[src/rtl/serial_adder_pkg.sv]
// serial_adder_pkg
// Shared definitions for the bit-serial adder/subtractor slice.
//   DEFAULT_WIDTH : default operand width used by the interface and the top.
//   state_t       : controller state encoding (S_IDLE = 0, S_RUN = 1).
package serial_adder_pkg;

  localparam int DEFAULT_WIDTH = 8;

  typedef enum logic {
    S_IDLE = 1'b0,
    S_RUN  = 1'b1
  } state_t;

endpackage

[src/rtl/serial_adder_if.sv]
// serial_adder_if
// Groups the operand/handshake/result signals of the serial adder.
//   start, sub, a, b, cin : request side, driven by the master.
//   busy, done            : status, driven by the slave (the adder).
//   sum, cout, ovf        : result, driven by the slave, held between completions.
interface serial_adder_if import serial_adder_pkg::*; #(
  parameter int WIDTH = DEFAULT_WIDTH
) ();

  logic             start;
  logic             sub;
  logic [WIDTH-1:0] a;
  logic [WIDTH-1:0] b;
  logic             cin;
  logic             busy;
  logic             done;
  logic [WIDTH-1:0] sum;
  logic             cout;
  logic             ovf;

  modport master (
    output start, sub, a, b, cin,
    input  busy, done, sum, cout, ovf
  );

  modport slave (
    input  start, sub, a, b, cin,
    output busy, done, sum, cout, ovf
  );

endinterface

[src/rtl/serial_adder_fa_cell.sv]
// fa_cell
// Purely combinational 1-bit full adder.
//   x, y : operand bits
//   ci   : carry in
//   s    : sum bit
//   co   : carry out
module fa_cell (
  input  logic x,
  input  logic y,
  input  logic ci,
  output logic s,
  output logic co
);

  assign s  = x ^ y ^ ci;
  assign co = (x & y) | (ci & (x ^ y));

endmodule

[src/rtl/serial_adder.sv]
// serial_adder
// Bit-serial adder/subtractor: one full-adder cell plus a registered carry,
// processing WIDTH-bit operands LSB-first at one bit per clock.
//   clk   : rising-edge clock
//   rst_n : asynchronous active-low reset
//   bus   : serial_adder_if slave (start/sub/a/b/cin in; busy/done/sum/cout/ovf out)
// A start seen while idle captures the operands; WIDTH clocks later done pulses
// for one cycle and sum/cout/ovf take the new result.
module serial_adder import serial_adder_pkg::*; #(
  parameter  int WIDTH = DEFAULT_WIDTH,
  localparam int CNT_W = $clog2(WIDTH + 1)
) (
  input  logic           clk,
  input  logic           rst_n,
  serial_adder_if.slave  bus
);

  localparam logic [CNT_W-1:0] LAST = CNT_W'(WIDTH - 1);

  state_t           state;
  logic [WIDTH-1:0] a_sr;
  logic [WIDTH-1:0] b_sr;
  logic [WIDTH-1:0] res_sr;
  logic [WIDTH-1:0] res_next;
  logic [CNT_W-1:0] cnt;
  logic             carry;
  logic             s;
  logic             co;
  logic             c_msb_in;
  logic             last;

  fa_cell u_fa (
    .x  (a_sr[0]),
    .y  (b_sr[0]),
    .ci (carry),
    .s  (s),
    .co (co)
  );

  // The new sum bit enters at the MSB so that after WIDTH shifts the
  // result register holds the sum in natural bit order.
  generate
    if (WIDTH == 1) begin : g_res_w1
      assign res_next = s;
    end else begin : g_res_wn
      assign res_next = {s, res_sr[WIDTH-1:1]};
    end
  endgenerate

  assign last = (cnt == LAST);

  // On the last bit the carry register still holds the carry into the MSB,
  // which is exactly what the overflow check needs.
  assign c_msb_in = carry;

  // Controller, datapath shift registers and registered outputs.
  always_ff @(posedge clk or negedge rst_n) begin
    if (!rst_n) begin
      state    <= S_IDLE;
      a_sr     <= '0;
      b_sr     <= '0;
      res_sr   <= '0;
      cnt      <= '0;
      carry    <= 1'b0;
      bus.busy <= 1'b0;
      bus.done <= 1'b0;
      bus.sum  <= '0;
      bus.cout <= 1'b0;
      bus.ovf  <= 1'b0;
    end else begin
      bus.done <= 1'b0;
      case (state)
        S_IDLE: begin
          if (bus.start) begin
            a_sr     <= bus.a;
            b_sr     <= bus.sub ? ~bus.b : bus.b;
            carry    <= bus.sub ? 1'b1 : bus.cin;
            cnt      <= '0;
            bus.busy <= 1'b1;
            state    <= S_RUN;
          end
        end
        S_RUN: begin
          a_sr   <= a_sr >> 1;
          b_sr   <= b_sr >> 1;
          res_sr <= res_next;
          carry  <= co;
          cnt    <= cnt + CNT_W'(1);
          if (last) begin
            bus.sum  <= res_next;
            bus.cout <= co;
            bus.ovf  <= co ^ c_msb_in;
            bus.done <= 1'b1;
            bus.busy <= 1'b0;
            state    <= S_IDLE;
          end
        end
        default: state <= S_IDLE;
      endcase
    end
  end

endmodule

[src/flat_wrapper.sv]
// flat-port wrapper written by rule: the top's interface ports become plain ports
module serial_adder_flat import serial_adder_pkg::*;
#(
  parameter  int WIDTH = DEFAULT_WIDTH,
  localparam int CNT_W = $clog2(WIDTH + 1)
)
  (clk, rst_n, bus_start, bus_sub, bus_a, bus_b, bus_cin, bus_busy, bus_done, bus_sum, bus_cout, bus_ovf);
  serial_adder_if #(.WIDTH(WIDTH)) bus_i ();
  input  logic clk;
  input  logic rst_n;
  input wire logic [$bits(bus_i.start)-1:0] bus_start;
  input wire logic [$bits(bus_i.sub)-1:0] bus_sub;
  input wire logic [$bits(bus_i.a)-1:0] bus_a;
  input wire logic [$bits(bus_i.b)-1:0] bus_b;
  input wire logic [$bits(bus_i.cin)-1:0] bus_cin;
  output wire logic [$bits(bus_i.busy)-1:0] bus_busy;
  output wire logic [$bits(bus_i.done)-1:0] bus_done;
  output wire logic [$bits(bus_i.sum)-1:0] bus_sum;
  output wire logic [$bits(bus_i.cout)-1:0] bus_cout;
  output wire logic [$bits(bus_i.ovf)-1:0] bus_ovf;
  assign bus_i.start = bus_start;
  assign bus_i.sub = bus_sub;
  assign bus_i.a = bus_a;
  assign bus_i.b = bus_b;
  assign bus_i.cin = bus_cin;
  assign bus_busy = bus_i.busy;
  assign bus_done = bus_i.done;
  assign bus_sum = bus_i.sum;
  assign bus_cout = bus_i.cout;
  assign bus_ovf = bus_i.ovf;
  serial_adder #(.WIDTH(WIDTH)) u_core (.clk(clk), .rst_n(rst_n), .bus(bus_i));
endmodule
[config.mk]
export PLATFORM = ihp-sg13g2
export DESIGN_NAME = serial_adder_flat
export DESIGN_NICKNAME = d
export VERILOG_FILES = /design/src/rtl/serial_adder_pkg.sv /design/src/rtl/serial_adder_if.sv /design/src/rtl/serial_adder_fa_cell.sv /design/src/rtl/serial_adder.sv /design/src/flat_wrapper.sv
export SDC_FILE = /design/constraint.sdc
export NUM_CORES = 1
export LEC_CHECK = 0
export BUFFER_PORTS_ARGS = -buffer_cell sg13g2_buf_4
export CORE_UTILIZATION = 47
export DETAILED_ROUTE_END_ITERATION = 6
export PLACE_DENSITY_LB_ADDON = 0.2
export SLEW_MARGIN = 0
export SYNTH_ARGS = -nofsm -noshare
export SYNTH_HDL_FRONTEND = slang
export SYNTH_HIERARCHICAL = 1
export SYNTH_SLANG_ARGS = --single-unit
[constraint.sdc]
create_clock -name clk -period 1.15 [get_ports clk]
set_clock_uncertainty 0.2 [all_clocks]
set_input_delay 0.0575 -clock clk [delete_from_list [all_inputs] [get_ports clk]]
set_output_delay 0.0575 -clock clk [all_outputs]
set_load 0.1 [all_outputs]
* Word level (Yosys, flattened, before mapping)
Cells that the tools add are included.
Operators by class: add/sub/neg operators 1, mux-type cells 18, bitwise operators 8, eq/ne operators 3, reductions and logical operators 2
Operators by type and width (number):
- 8-bit case mux with 2 select lines | 2
- 8-bit two-way mux | 3
- 1-bit two-way mux | 8
- 8-bit NOT | 1
- 4-bit case mux with 2 select lines | 1
- 1-bit case mux with 2 select lines | 3
- 4-bit by 1-bit adder with 4-bit output (second input constant) | 1
- 4-bit by 3-bit == test with 1-bit output (second input constant) | 1
- 4-bit two-way mux | 1
- 2-bit != test (second input constant) | 2
- 2-bit AND reduction | 2
- 1-bit XOR | 3
- 1-bit bitwise AND | 2
- 1-bit NOT | 1
- 1-bit OR | 1
Storage, ports and cells: flip-flop bits (word level) 42, logic and storage cells 43

* Depth between registers and ports, before layout
Gate-level depths: netlist (run 1).
depth after elaboration 4, depth in mapped cells 5, depth with buffers taken out 4

* Modules after synthesis
The synthesis (run 1) kept the hierarchy.
Modules (own cells, without submodules):
- serial_adder | area each 3333.1 sq um, cells each 157, instances 1
- fa_cell | area each 52.6 sq um, cells each 5, instances 1

* Worst setup path after synthesis (run 1)
OpenSTA, ideal clock, no wires.
kind flip-flop to flip-flop, from register u_core.cnt[0], to register, netlist name u_core/bus.sum[1], data required time 0.824 ns, clock period less this slack 1.139 ns, setup time 0.126 ns, cell stages (with the launch flop) 5, data arrival time 0.813 ns, path buffers 1, slack 0.011 ns, cells stage by stage dfrbpq_1 > nand3_1 > nor3_2 > buf_8 > mux2_1
Between the ends: cells in the longest elaborated chain, start to end 2
RTL lines:
- start: declaration | line serial_adder.sv:25 | logic [CNT_W-1:0] cnt;
- start signal: assignment | line serial_adder.sv:88 | cnt <= cnt + CNT_W'(1);
- 4-bit by 3-bit == test with 1-bit output | line serial_adder.sv:50 | assign last = (cnt == LAST);
- 2-bit AND reduction (no source line)
No other way between the ends. A chain may end at the register's enable or synchronous reset.

* Worst setup path in the final report (run 1)
from register u_core.cnt[0], to register, netlist name u_core/bus.sum[7]
Between the ends: cells in the longest elaborated chain, start to end 2
RTL lines (line):
- 4-bit by 3-bit == test with 1-bit output | serial_adder.sv:50
- 2-bit AND reduction (no source line)
No other way between the ends.

==> impl_results.md, run 1 <==
- CTS Buf Count: 9
- Most frequent cells in the layout: buf_4 (42), dfrbpq_1 (41), dlygate4sd3_1 (21), mux2_1 (21)
- Crit path kind: flip-flop to flip-flop
- Clock tree buffer depth: 2
- Antenna violations before repair: 0
- Diode count: 0
- Root Driver: buf_4
- Area of the multi-input gates: 0.00125 mm^2
- Synthesis-stage register bit count: 41
- Metal3 Routed Length: ~2300 um
- Final setup margin: around 60 ps
- Register area: about 0.002 mm^2
- Post-Layout Cell Count: about 250
- Core box area: around 0.0070 mm^2
- Placed Cells: 210
- Via density: 5.30
- Via count: approximately 1300
- Finished Cell Area: 0.00448 mm^2
- Slew headroom: between 90% and 100%
- Peak fanout along the critical path: 7
- Syn Std Cell Area: between 0.003 and 0.004 mm^2
- Yosys warnings: 5
- Vias in the first global route: between 1000 and 1500
- Wl on Metal2: a little under 3000 um
- Worst path required time: 1050 ps
- CP arrival: 990 ps
- GRT Util Overall: under 10%
- Sink Count: 41
- Hold WS: 37.9 ps
- Routed WL: roughly 5300 um
- Pwr Density: approximately 1200 mW/mm^2
- Drt first pass iters: 4
- Setup Viol. Count Final: 0
- Die W: approximately 120 um
- Final core occ: ~64%
- Nets@finish: between 200 and 300
- Post-Syn Instances: around 160
- Fin crit share: a little over nine tenths
- ANT nets after route: 0
- Skew-Pair Late Insertion Delay: about 220 ps
- Post-CTS Setup Repair Bufs: 0
- Ratio of cells with drive above 1 in the final layout: between 20% and 30%
- Layout area overhead: 32.3%
- Clock transition at path regs: roughly 40 ps
- Die area: about 0.014 mm^2
- Sequential area share after synthesis: between 50% and 60%
- Initial core utilization: about half
- Post-synth cell types: 19
- H-tree Lvls: 3
- Leak: about 200 nW
- Final Hold Viols: 0
- Die Y-Extent: between 100 and 150 um
- Grt total ovfl: 0
- Global placement routability congestion: between 0.5 and 0.6
- Placed cell areas: 0.00396 mm^2
- TritonCTS clock tree: built
- # IOs: 33
- Critical Path Start Type: flip-flop
- # Taps: 0
- WL per Instance: ~22 um
- RSZ-0062 raised after global routing: true
- Commonest non-fill, non-tap cell in the layout: buf_4
- Pins over their fanout limit: 0
- Fillers: 333
- VDD IR max: 0.00651 V
- Hpwl dp: between 4000 and 5000 um
- Measured slew at the worst slew-check pin: between 200 and 250 ps
- WL Metal4: roughly 54 um
- FMAX: 918 MHz
- Max-cap check violation count: 0
- Row cnt: 22
- Syn nets: approximately 180
- Worst Hold Class: input port to flip-flop
- Crit. End Element: flip-flop
- Tmin final: 1090 ps
- Avg Inst Size Synth: ~21 um^2
- Worst slack at placement: about 74 ps
- Largest net degree at the start of global routing: 9
- Fin. max-slew vios: 0
- DRC Markers: 0
- Global-route wire length before repair: approximately 8900 um
- DRT iter0 DRCs: 75
- Outcome: complete, no violations
- Port Buf Inserts: 32
cell usage after synthesis:
library cell | count | share of area (%)
inv_1 | 2 | 0.32
o21ai_1 | 11 | 2.9
mux2_1 | 21 | 11
buf_1 | 7 | 1.5
nor2b_1 | 1 | 0.27
mux2_2 | 4 | 2.4
nand2_1 | 12 | 2.6
buf_2 | 1 | 0.27
xor2_1 | 3 | 1.3
nor3_2 | 1 | 0.48
dfrbpq_1 | 41 | 59
xnor2_1 | 10 | 4.3
nor2_1 | 14 | 3.0
and2_1 | 7 | 1.9
nand3b_1 | 1 | 0.38
buf_8 | 2 | 1.4
nand3_1 | 5 | 1.3
a21oi_1 | 18 | 4.8
inv_4 | 1 | 0.32
registers in the layout (all words and copies together) (netlist names):
| register | count |
|---|---|
| u_core/bus.ovf | 1 |
| u_core/bus.cout | 1 |
| u_core/b_sr | 8 |
| u_core/c_msb_in | 1 |
| u_core/res_sr | 7 |
| u_core/bus.busy | 1 |
| u_core/bus.sum | 8 |
| u_core/a_sr | 8 |
| u_core/state | 1 |
| u_core/bus.done | 1 |
| u_core/cnt | 4 |
cells by family (layout without fill, tap and decap cells):
kind of cell,Yosys count,after routing,synth area share [%]
and+or+nand+nor,41,41,9.91
xor gates and xnor gates,13,13,5.57
buffers and inverters,13,98,3.80
muxes,25,25,13.6
AOI/OAI and AO/OA,29,29,7.77
DFF,41,41,59.3
worst max-delay path, stage by stage (launching register included):
cell and delay [ps]:
dfrbpq_1 190, nand3_1 120, nor3_2 130, buf_4 160, mux2_2 180
cell type report:
type / count / share of cell area (%)
Clock buffer: 9 / 2.92
Multi-Input combinational cell: 108 / 27.9
Sequential cell: 41 / 44.9
Clock inverter: 7 / 0.851
Timing Repair Buffer: 79 / 23.0
Inverter: 3 / 0.486
power breakdown:
group	internal (mW)	switching [mW]
Sequential	2.75	0.221
Combinational	0.821	1.08
Clock	0.305	0.313
timing repair:
item,4_1_cts,5_1_grt
endpoints found under the setup margin,0,10
hold buffers,21,0
resized for setup,0,1
endpoints found under the hold margin,37,0
through the flow:
| stage | total power, mW | setup TNS (ps) |
|---|---|---|
| after floorplan | 4.35 | 0 |
| after global placement | 4.80 | 0 |
| after detailed placement | 4.86 | 0 |
| after CTS | 5.54 | 0 |
| after global routing | 5.76 | -54.0 |
| final | 5.49 | 0 |
metal layers:
layer,GRT usage [%],share of wire [%],vias up
Metal3,8.73,44,10
Metal1,-,-,746
Metal5,0,0,-
Metal4,0,1.0,0
Metal2,14.5,55,552
path summary, 6_finish.rpt:
kind | from | endpoint | slack [ps] | cells past startpoint
max in group asynchronous | rst_n | u_core/b_sr[1] | 240 | 4
worst max-delay path | u_core/cnt[0] | u_core/bus.sum[7] | 60 | 4
worst min-delay path | bus_start | u_core/a_sr[2] | 40 | 5
worst min register to register | u_core/a_sr[2] | u_core/a_sr[1] | 90 | 2
worst max register to register | u_core/cnt[0] | u_core/bus.sum[7] | 60 | 4
min in group asynchronous | rst_n | u_core/bus.sum[5] | 220 | 2
No activity file was read; power rests on OpenSTA's default activity.
==> inputs of run 2 (changes only) <==
--- a/config.mk
+++ b/config.mk
@@ -8,7 +8,7 @@
 export BUFFER_PORTS_ARGS = -buffer_cell sg13g2_buf_4
 export CORE_UTILIZATION = 47
 export DETAILED_ROUTE_END_ITERATION = 6
-export PLACE_DENSITY_LB_ADDON = 0.2
+export PLACE_DENSITY = 0.73
 export SLEW_MARGIN = 0
 export SYNTH_ARGS = -nofsm -noshare
 export SYNTH_HDL_FRONTEND = slang
==> run 2 against run 1 <==
Compared with the run above:
- count of clock-buffer cells in the layout unchanged
- sequential share of layout area about the same
- sequential cell count unchanged
- largest power group unchanged
- largest cell class unchanged
==> impl_results.md, run 2 (synthesized netlist as in run 1, its figures left out) <==
- Clock Power Share: 11.3% (about the same)
- Slew headroom: 91.3% (-0.69 points)
- VDD IR max: 0.00706 V (+8.5%)
- Critical Path Start Type: input port
- Die W: 120 um (unchanged)
- Crit. End Element: flip-flop
- Measured slew at the worst slew-check pin: 218 ps (+17.3 ps)
- TritonCTS clock tree: built
- Via density: 5.65 (+6.8%)
- Crit path kind: input port to flip-flop
- GRT Util Overall: 6.00% (+0.36 points)
- Initial core utilization: 48.2% (unchanged)
- Global placement routability congestion: 0.485 (-5.8%)
- Largest regs: u_core/a_sr: 8 flops, u_core/b_sr: 8 flops, u_core/bus.sum: 8 flops
- Worst Hold Class: input port to flip-flop
- Skew-Pair Late Insertion Delay: 220 ps (about the same)
- Die area: 0.0144 mm^2 (unchanged)
- Outcome: complete, no violations
- Tmin final: 1110 ps (+17.5 ps)
- Most frequent cells in the layout: buf_4 (42), dfrbpq_1 (40), dlygate4sd3_1 (22), mux2_1 (21), buf_1 (21)
- Total Neg Setup Slack: 0 ps (unchanged)
- Commonest non-fill, non-tap cell in the layout: buf_4
- Core box area: 0.00703 mm^2 (unchanged)
- Die Y-Extent: 120 um (unchanged)
- Fin. max-slew vios: 0 (unchanged)
- Max-cap check violation count: 0 (unchanged)
- Setup Viol. Count Final: 0 (unchanged)
- # Taps: 0 (unchanged)
- Gate power share: 34.5% (-0.2 points)
- CP arrival: 1010 ps (+20 ps)
- Root Driver: buf_4
- CTS Buf Count: 9 (unchanged)
- DRT iter0 DRCs: 70 (-6.7%)
- Diode count: 0 (unchanged)
- Drt first pass iters: 4 (unchanged)
- Worst slack at placement: 35.6 ps (-38.2 ps)
- WL per Instance: 22.7 um (+5.1%)
- Leak: 194 nW (-0.85%)
- Global-route wire length before repair: 9370 um (+5.7%)
- Peak fanout along the critical path: 1 (-6)
- Sink Count: 41 (unchanged)
- # IOs: 33 (unchanged)
- Nets@finish: 265 (+0.76%)
- Layout area overhead: 32.5%
- Clock tree buffer depth: 2 (unchanged)
- Largest net degree at the start of global routing: 9 (unchanged)
- Pwr Density: 1220 mW/mm^2 (-0.14%)
- Ratio of cells with drive above 1 in the final layout: 21.7% (-0.58 points)
- Final Hold Viols: 0 (unchanged)
- Pins over their fanout limit: 0 (unchanged)
- Routed WL: 5660 um (+5.9%)
- Fin crit share: 96.3% (+1.5 points)
- H-tree Lvls: 3 (unchanged)
- Via count: 1408 (+7.6%)
- P_int: 3.86 mW (-0.30%)
- ANT nets after route: 0 (unchanged)
- Final setup margin: 43.0 ps (-17.5 ps)
- Grt total ovfl: 0 (unchanged)
- Hold WS: 17.0 ps (-20.9 ps)
- Vias in the first global route: 1486 (+3.3%)
- Port Buf Inserts: 32 (unchanged)
- DRC Markers: 0 (unchanged)
- Hpwl dp: 4040 um (+0.43%)
- Seq pwr share: 54.2% (about the same)
- RSZ-0062 raised after global routing: false
- Row cnt: 22 (unchanged)
- Clock transition at path regs: 40 ps (about the same)
- Antenna violations before repair: 0 (unchanged)
- FMAX: 903 MHz (-1.6%)
- Post-CTS Setup Repair Bufs: 0 (unchanged)
- Fillers: 338 (+1.5%)
- Worst path required time: 1050 ps (about the same)
- Switch Pwr: 1.63 mW (+0.78%)
- Sw frac: 29.6% (+0.22 points)
run 2: cell count changes in the layout (fill, tap and decap cells not counted), sizes merged:
cell         before  now
buf              67   68
dlygate4sd3      21   22
run 2: per-layer routing:
layer / routed length, um / global-route usage, %
Metal5: 2 / 0
Metal4: 93 / 0
Metal3: 2310 / 8.78
Metal2: 3260 / 16.1
run 2: critical path, cell delays in order:
cell	delay, ps
dlygate4sd3_1	350
buf_4	90
nand2_1	50
dlygate4sd3_1	400
a21oi_1	60
run 2: cell type report:
class,count,area (um^2),area share (%)
Clock buffer,9,131,2.91
Inverter,3,21.8,0.485
Timing Repair Buffer,81,1040,23.1
Multi-Input combinational cell,108,1250,27.8
Sequential cell,41,2010,44.8
Clock inverter,7,38.1,0.850
run 2: final timing paths:
| path | start | cells after the start | slack [ps] | end |
|---|---|---|---|---|
| hold / removal | bus_start | 4 | 20 | u_core/b_sr[4] |
| hold reg to reg | u_core/a_sr[5] | 2 | 90 | u_core/a_sr[4] |
| max in group asynchronous | rst_n | 4 | 220 | u_core/b_sr[1] |
| setup / recovery | bus_a[7] | 5 | 40 | u_core/a_sr[7] |
| setup reg to reg | u_core/cnt[2] | 4 | 70 | u_core/bus.sum[0] |
| min in group asynchronous | rst_n | 2 | 220 | u_core/a_sr[2] |
run 2: metrics by stage:
| step | instances | cell area (um^2) | power [mW] | util (%) |
|---|---|---|---|---|
| floorplan | 162 | 3390 | 4.35 | - |
| global placement | 211 | 3950 | 4.77 | 56.3 |
| detailed placement | 211 | 3950 | 4.83 | 56.3 |
| CTS | 249 | 4480 | 5.51 | 63.8 |
| global route | 249 | 4490 | 5.75 | 63.8 |
| finish | 249 | 4490 | 5.49 | 63.8 |
run 2: power groups by stage:
stage                     combinational (mW)  sequential [mW]  clock (mW)
after detailed placement                1.83             3.00           0
after CTS                               1.89             2.98       0.640
final                                   1.89             2.97       0.621
after global routing                    2.01             3.03       0.705
after global placement                  1.79             2.98           0
after floorplan                        0.820             3.53           0
run 2: repair_timing:
action | 4_1_cts | 5_1_grt
endpoints found under the setup margin | 0 | 10
gates resized for setup | 0 | 3
hold buffers | 22 | 0
hold endpoints to repair | 39 | 0
==> inputs of run 3 (changes only) <==
--- a/config.mk
+++ b/config.mk
@@ -7,10 +7,10 @@
 export LEC_CHECK = 0
 export BUFFER_PORTS_ARGS = -buffer_cell sg13g2_buf_4
 export CORE_UTILIZATION = 47
+export CTS_CLUSTER_SIZE = 6
 export DETAILED_ROUTE_END_ITERATION = 6
 export PLACE_DENSITY = 0.73
 export SLEW_MARGIN = 0
 export SYNTH_ARGS = -nofsm -noshare
 export SYNTH_HDL_FRONTEND = slang
-export SYNTH_HIERARCHICAL = 1
 export SYNTH_SLANG_ARGS = --single-unit
==> run 3 against run 2 <==
Compared with the run above:
- count of clock-buffer cells in the layout unchanged
- critical path type unchanged
- sequential share of layout area up 0.16 points
- non-clock buffer count is 6 lower
- register-to-register slack is essentially flat
- via count is 3.9% lower
- largest power group unchanged
==> impl_results.md, run 3 <==
- Area leader, netlist: dfrbpq_1
- Clock Power Share: 11.1% (-0.2 points)
- Root Driver: buf_4
- Yosys warnings: 1 (-4)
- Total Neg Setup Slack: 0 ps (unchanged)
- DRC Markers: 0 (unchanged)
- Clock transition at path regs: 40 ps (about the same)
- Die area: 0.0144 mm^2 (about the same)
- Critical path startpoint: bus_a[7]
- Pwr Density: 1260 mW/mm^2 (+2.8%)
- ANT nets after route: 0 (unchanged)
- Post-synth cell types: 19 (unchanged)
- VDD IR max: 0.0105 V (+49%)
- WL per Instance: 22.7 um (-0.34%)
- Die Y-Extent: 120 um (about the same)
- Top delay family on crit path: buffers and inverters
- Gate power share: 35.4% (+0.9 points)
- Skew-Pair Late Insertion Delay: 230 ps (about the same)
- Sw frac: 30.0% (+0.32 points)
- Sink Count: 41 (unchanged)
- Tmin final: 1100 ps (-5.80 ps)
- Routed WL: 5570 um (-1.5%)
- Top cells by count, synth: dfrbpq_1 (41), mux2_1 (22), a21oi_1 (20)
- CTS Buf Count: 9 (unchanged)
- Syn nets: 185 (+1.1%)
- Main flop type after synthesis: dfrbpq_1
- H-tree Lvls: 3 (unchanged)
- Avg Inst Size Synth: 20.6 um^2 (-1.3%)
- Worst path required time: 1060 ps (about the same)
- Reg2reg path depth: 4 (unchanged)
- Hpwl dp: 4030 um (-0.31%)
- Switch Pwr: 1.68 mW (+3.5%)
- # Taps: 0 (unchanged)
- Post-Layout Cell Count: 246 (-1.2%)
- Seq pwr share: 53.5% (-0.7 points)
- Largest regs: u_core.a_sr: 8 flops, u_core.b_sr: 8 flops, u_core.bus.sum: 8 flops
- Syn Std Cell Area: 0.00338 mm^2 (-0.11%)
- Core box area: 0.00703 mm^2 (unchanged)
- Layout area overhead: 32.0%
- CP Cell Sequence: dlygate4sd3_1 -> buf_4 -> nand2_1 -> dlygate4sd3_1 -> a21oi_1
- Measured slew at the worst slew-check pin: 227 ps (+8.66 ps)
- Sequential area share after synthesis: 59.4% (+0.064 points)
- Antenna violations before repair: 0 (unchanged)
- Post-Syn Instances: 164 (+1.2%)
- GRT Util Overall: 5.95% (-0.043 points)
- Crit-path slowest cell: dlygate4sd3_1
- Max-cap check violation count: 0 (unchanged)
- Clock tree buffer depth: 2 (unchanged)
- Crit. End Element: flip-flop
- Largest stage delay, worst path: 390 ps (about the same)
- Top cell type's share of synthesized area: 59.4% (+0.064 points)
- Pins over their fanout limit: 0 (unchanged)
- Grt total ovfl: 0 (unchanged)
- TritonCTS clock tree: built
- Final Hold Viols: 0 (unchanged)
- Worst Hold Class: input port to flip-flop
- Drt first pass iters: 4 (unchanged)
- Worst path depth: 5 (unchanged)
- Diode count: 0 (unchanged)
- RSZ-0062 raised after global routing: false
- Via count: 1353 (-3.9%)
- Slew headroom: 91.0% (-0.35 points)
- Port Buf Inserts: 32 (unchanged)
- Placed Cells: 209 (-0.95%)
- Initial core utilization: 48.1% (-0.052 points)
- Peak fanout along the critical path: 1 (unchanged)
- Placed cell areas: 0.00394 mm^2 (-0.32%)
- Fin. max-slew vios: 0 (unchanged)
- Vias in the first global route: 1462 (-1.6%)
- Via density: 5.50 (-2.7%)
- Global placement routability congestion: 0.508 (+4.8%)
- Leak: 197 nW (+1.3%)
- Most frequent cells in the layout: buf_4 (42), dfrbpq_1 (41), mux2_1 (22), dlygate4sd3_1 (21), a21oi_1 (20)
- Ratio of cells with drive above 1 in the final layout: 21.5% (-0.14 points)
- Global-route wire length before repair: 9150 um (-2.4%)
- Post-CTS Setup Repair Bufs: 0 (unchanged)
- Synthesis-stage register bit count: 41 (unchanged)
- # IOs: 33 (unchanged)
- Fin crit share: 95.8% (-0.50 points)
- Die W: 120 um (about the same)
- R2r setup slk: 70 ps (about the same)
- DRT iter0 DRCs: 84 (+20%)
- Outcome: complete, no violations
- FMAX: 908 MHz (+0.53%)
- Setup Viol. Count Final: 0 (unchanged)
- Launching point of the worst reg2reg path: u_core.state
- Worst Setup EP: u_core.a_sr[7]
- Commonest non-fill, non-tap cell in the layout: buf_4
- Largest net degree at the start of global routing: 9 (unchanged)
- Fillers: 335 (-0.89%)
- Row cnt: 22 (unchanged)
- Finished Cell Area: 0.00447 mm^2 (-0.45%)
- Most Frequent Cell on Critical Path: dlygate4sd3_1
- CP arrival: 1010 ps (about the same)
- P_int: 3.93 mW (+1.9%)
- Count leader, synth: dfrbpq_1
- Critical Path Start Type: input port
- Synth top area cells: dfrbpq_1 (59%), mux2_1 (12%), a21oi_1 (5.4%)
- Crit path kind: input port to flip-flop
- R2R Path End: u_core.bus.sum[7]
- CP Buf/Inv Count: 3 (unchanged)
- Nets@finish: 262 (-1.1%)
run 3: changes by cell type after synthesis, moves of 2 or more:
cell and change:
a21oi_1 +2, inv_1 +2, nor2_1 -2, buf_2 +3, and2_1 +2, buf_1 -3
run 3: power by group through the flow:
| stage | clock (mW) | sequential (mW) | combinational (mW) |
|---|---|---|---|
| 2_1_floorplan | 0 | 3.58 | 0.849 |
| 3_3_place_gp | 0 | 3.01 | 1.89 |
| 3_5_place_dp | 0 | 3.03 | 1.94 |
| 4_1_cts | 0.644 | 3.01 | 1.99 |
| 5_1_grt | 0.701 | 3.05 | 2.13 |
| 6_report | 0.626 | 3.00 | 1.99 |
run 3: worst min path at each step:
stage	startpoint	to	slack, ps	cells after the start
after floorplan	rst_n	u_core.a_sr[0]	-50	0
after global placement	bus_a[7]	u_core.a_sr[7]	30	3
after detailed placement	bus_a[7]	u_core.a_sr[7]	40	3
after CTS	bus_start	u_core.b_sr[3]	40	4
after global routing	bus_start	u_core.b_sr[5]	50	4
final	bus_start	u_core.b_sr[3]	50	4
run 3: tightest hold or removal path: stages:
cell,delay (ps)
buf_4,60
buf_1,130
a21oi_1,90
mux2_1,80
run 3: timing repair:
item | in CTS | in global routing
setup endpoints to repair | 0 | 5
endpoints found under the hold margin | 31 | 0
resized for setup | 0 | 5
hold buffers | 21 | 0
run 3: metrics by stage:
| stage | worst slack, ps | utilization, % | hold WS [ps] | total power, mW |
|---|---|---|---|---|
| 6_report | 48.8 | 63.6 | 50.9 | 5.62 |
| 5_1_grt | 16.4 | 63.6 | 52.4 | 5.89 |
| 4_1_cts | 41.2 | 63.4 | 40.9 | 5.65 |
| 3_5_place_dp | 64.3 | 56.1 | 41.6 | 4.97 |
| 3_3_place_gp | 86.3 | 56.1 | 34.5 | 4.91 |
| 2_1_floorplan | 28.2 | - | -45.5 | 4.43 |
run 3: metal layers:
layer | vias up | track usage (%) | share of wire [%] | routed length [um]
Metal1 | 747 | - | - | -
Metal2 | 598 | 16.3 | 59 | 3280
Metal3 | 8 | 8.48 | 41 | 2290
Metal4 | 0 | 0 | 0.25 | 14
Metal5 | - | 0 | 0 | 0
run 3: kinds of logic after synthesis:
group | count (synthesis) | synth area share (%)
buf+inv | 13 | 3.27
flops | 41 | 59.4
mux | 25 | 13.6
simple gates | 40 | 9.66
compound gates | 33 | 8.96
xor+xnor | 12 | 5.15
run 3: cell type report:
| cell class | instances | area [um^2] | share of cell area [%] |
|---|---|---|---|
| clock inverters | 7 | 38.1 | 0.853 |
| multi-input cells | 110 | 1270 | 28.4 |
| clock buffers | 9 | 131 | 2.93 |
| repair buffers | 75 | 1000 | 22.4 |
| flip-flops and latches | 41 | 2010 | 45.0 |
| inverters | 4 | 21.8 | 0.488 |
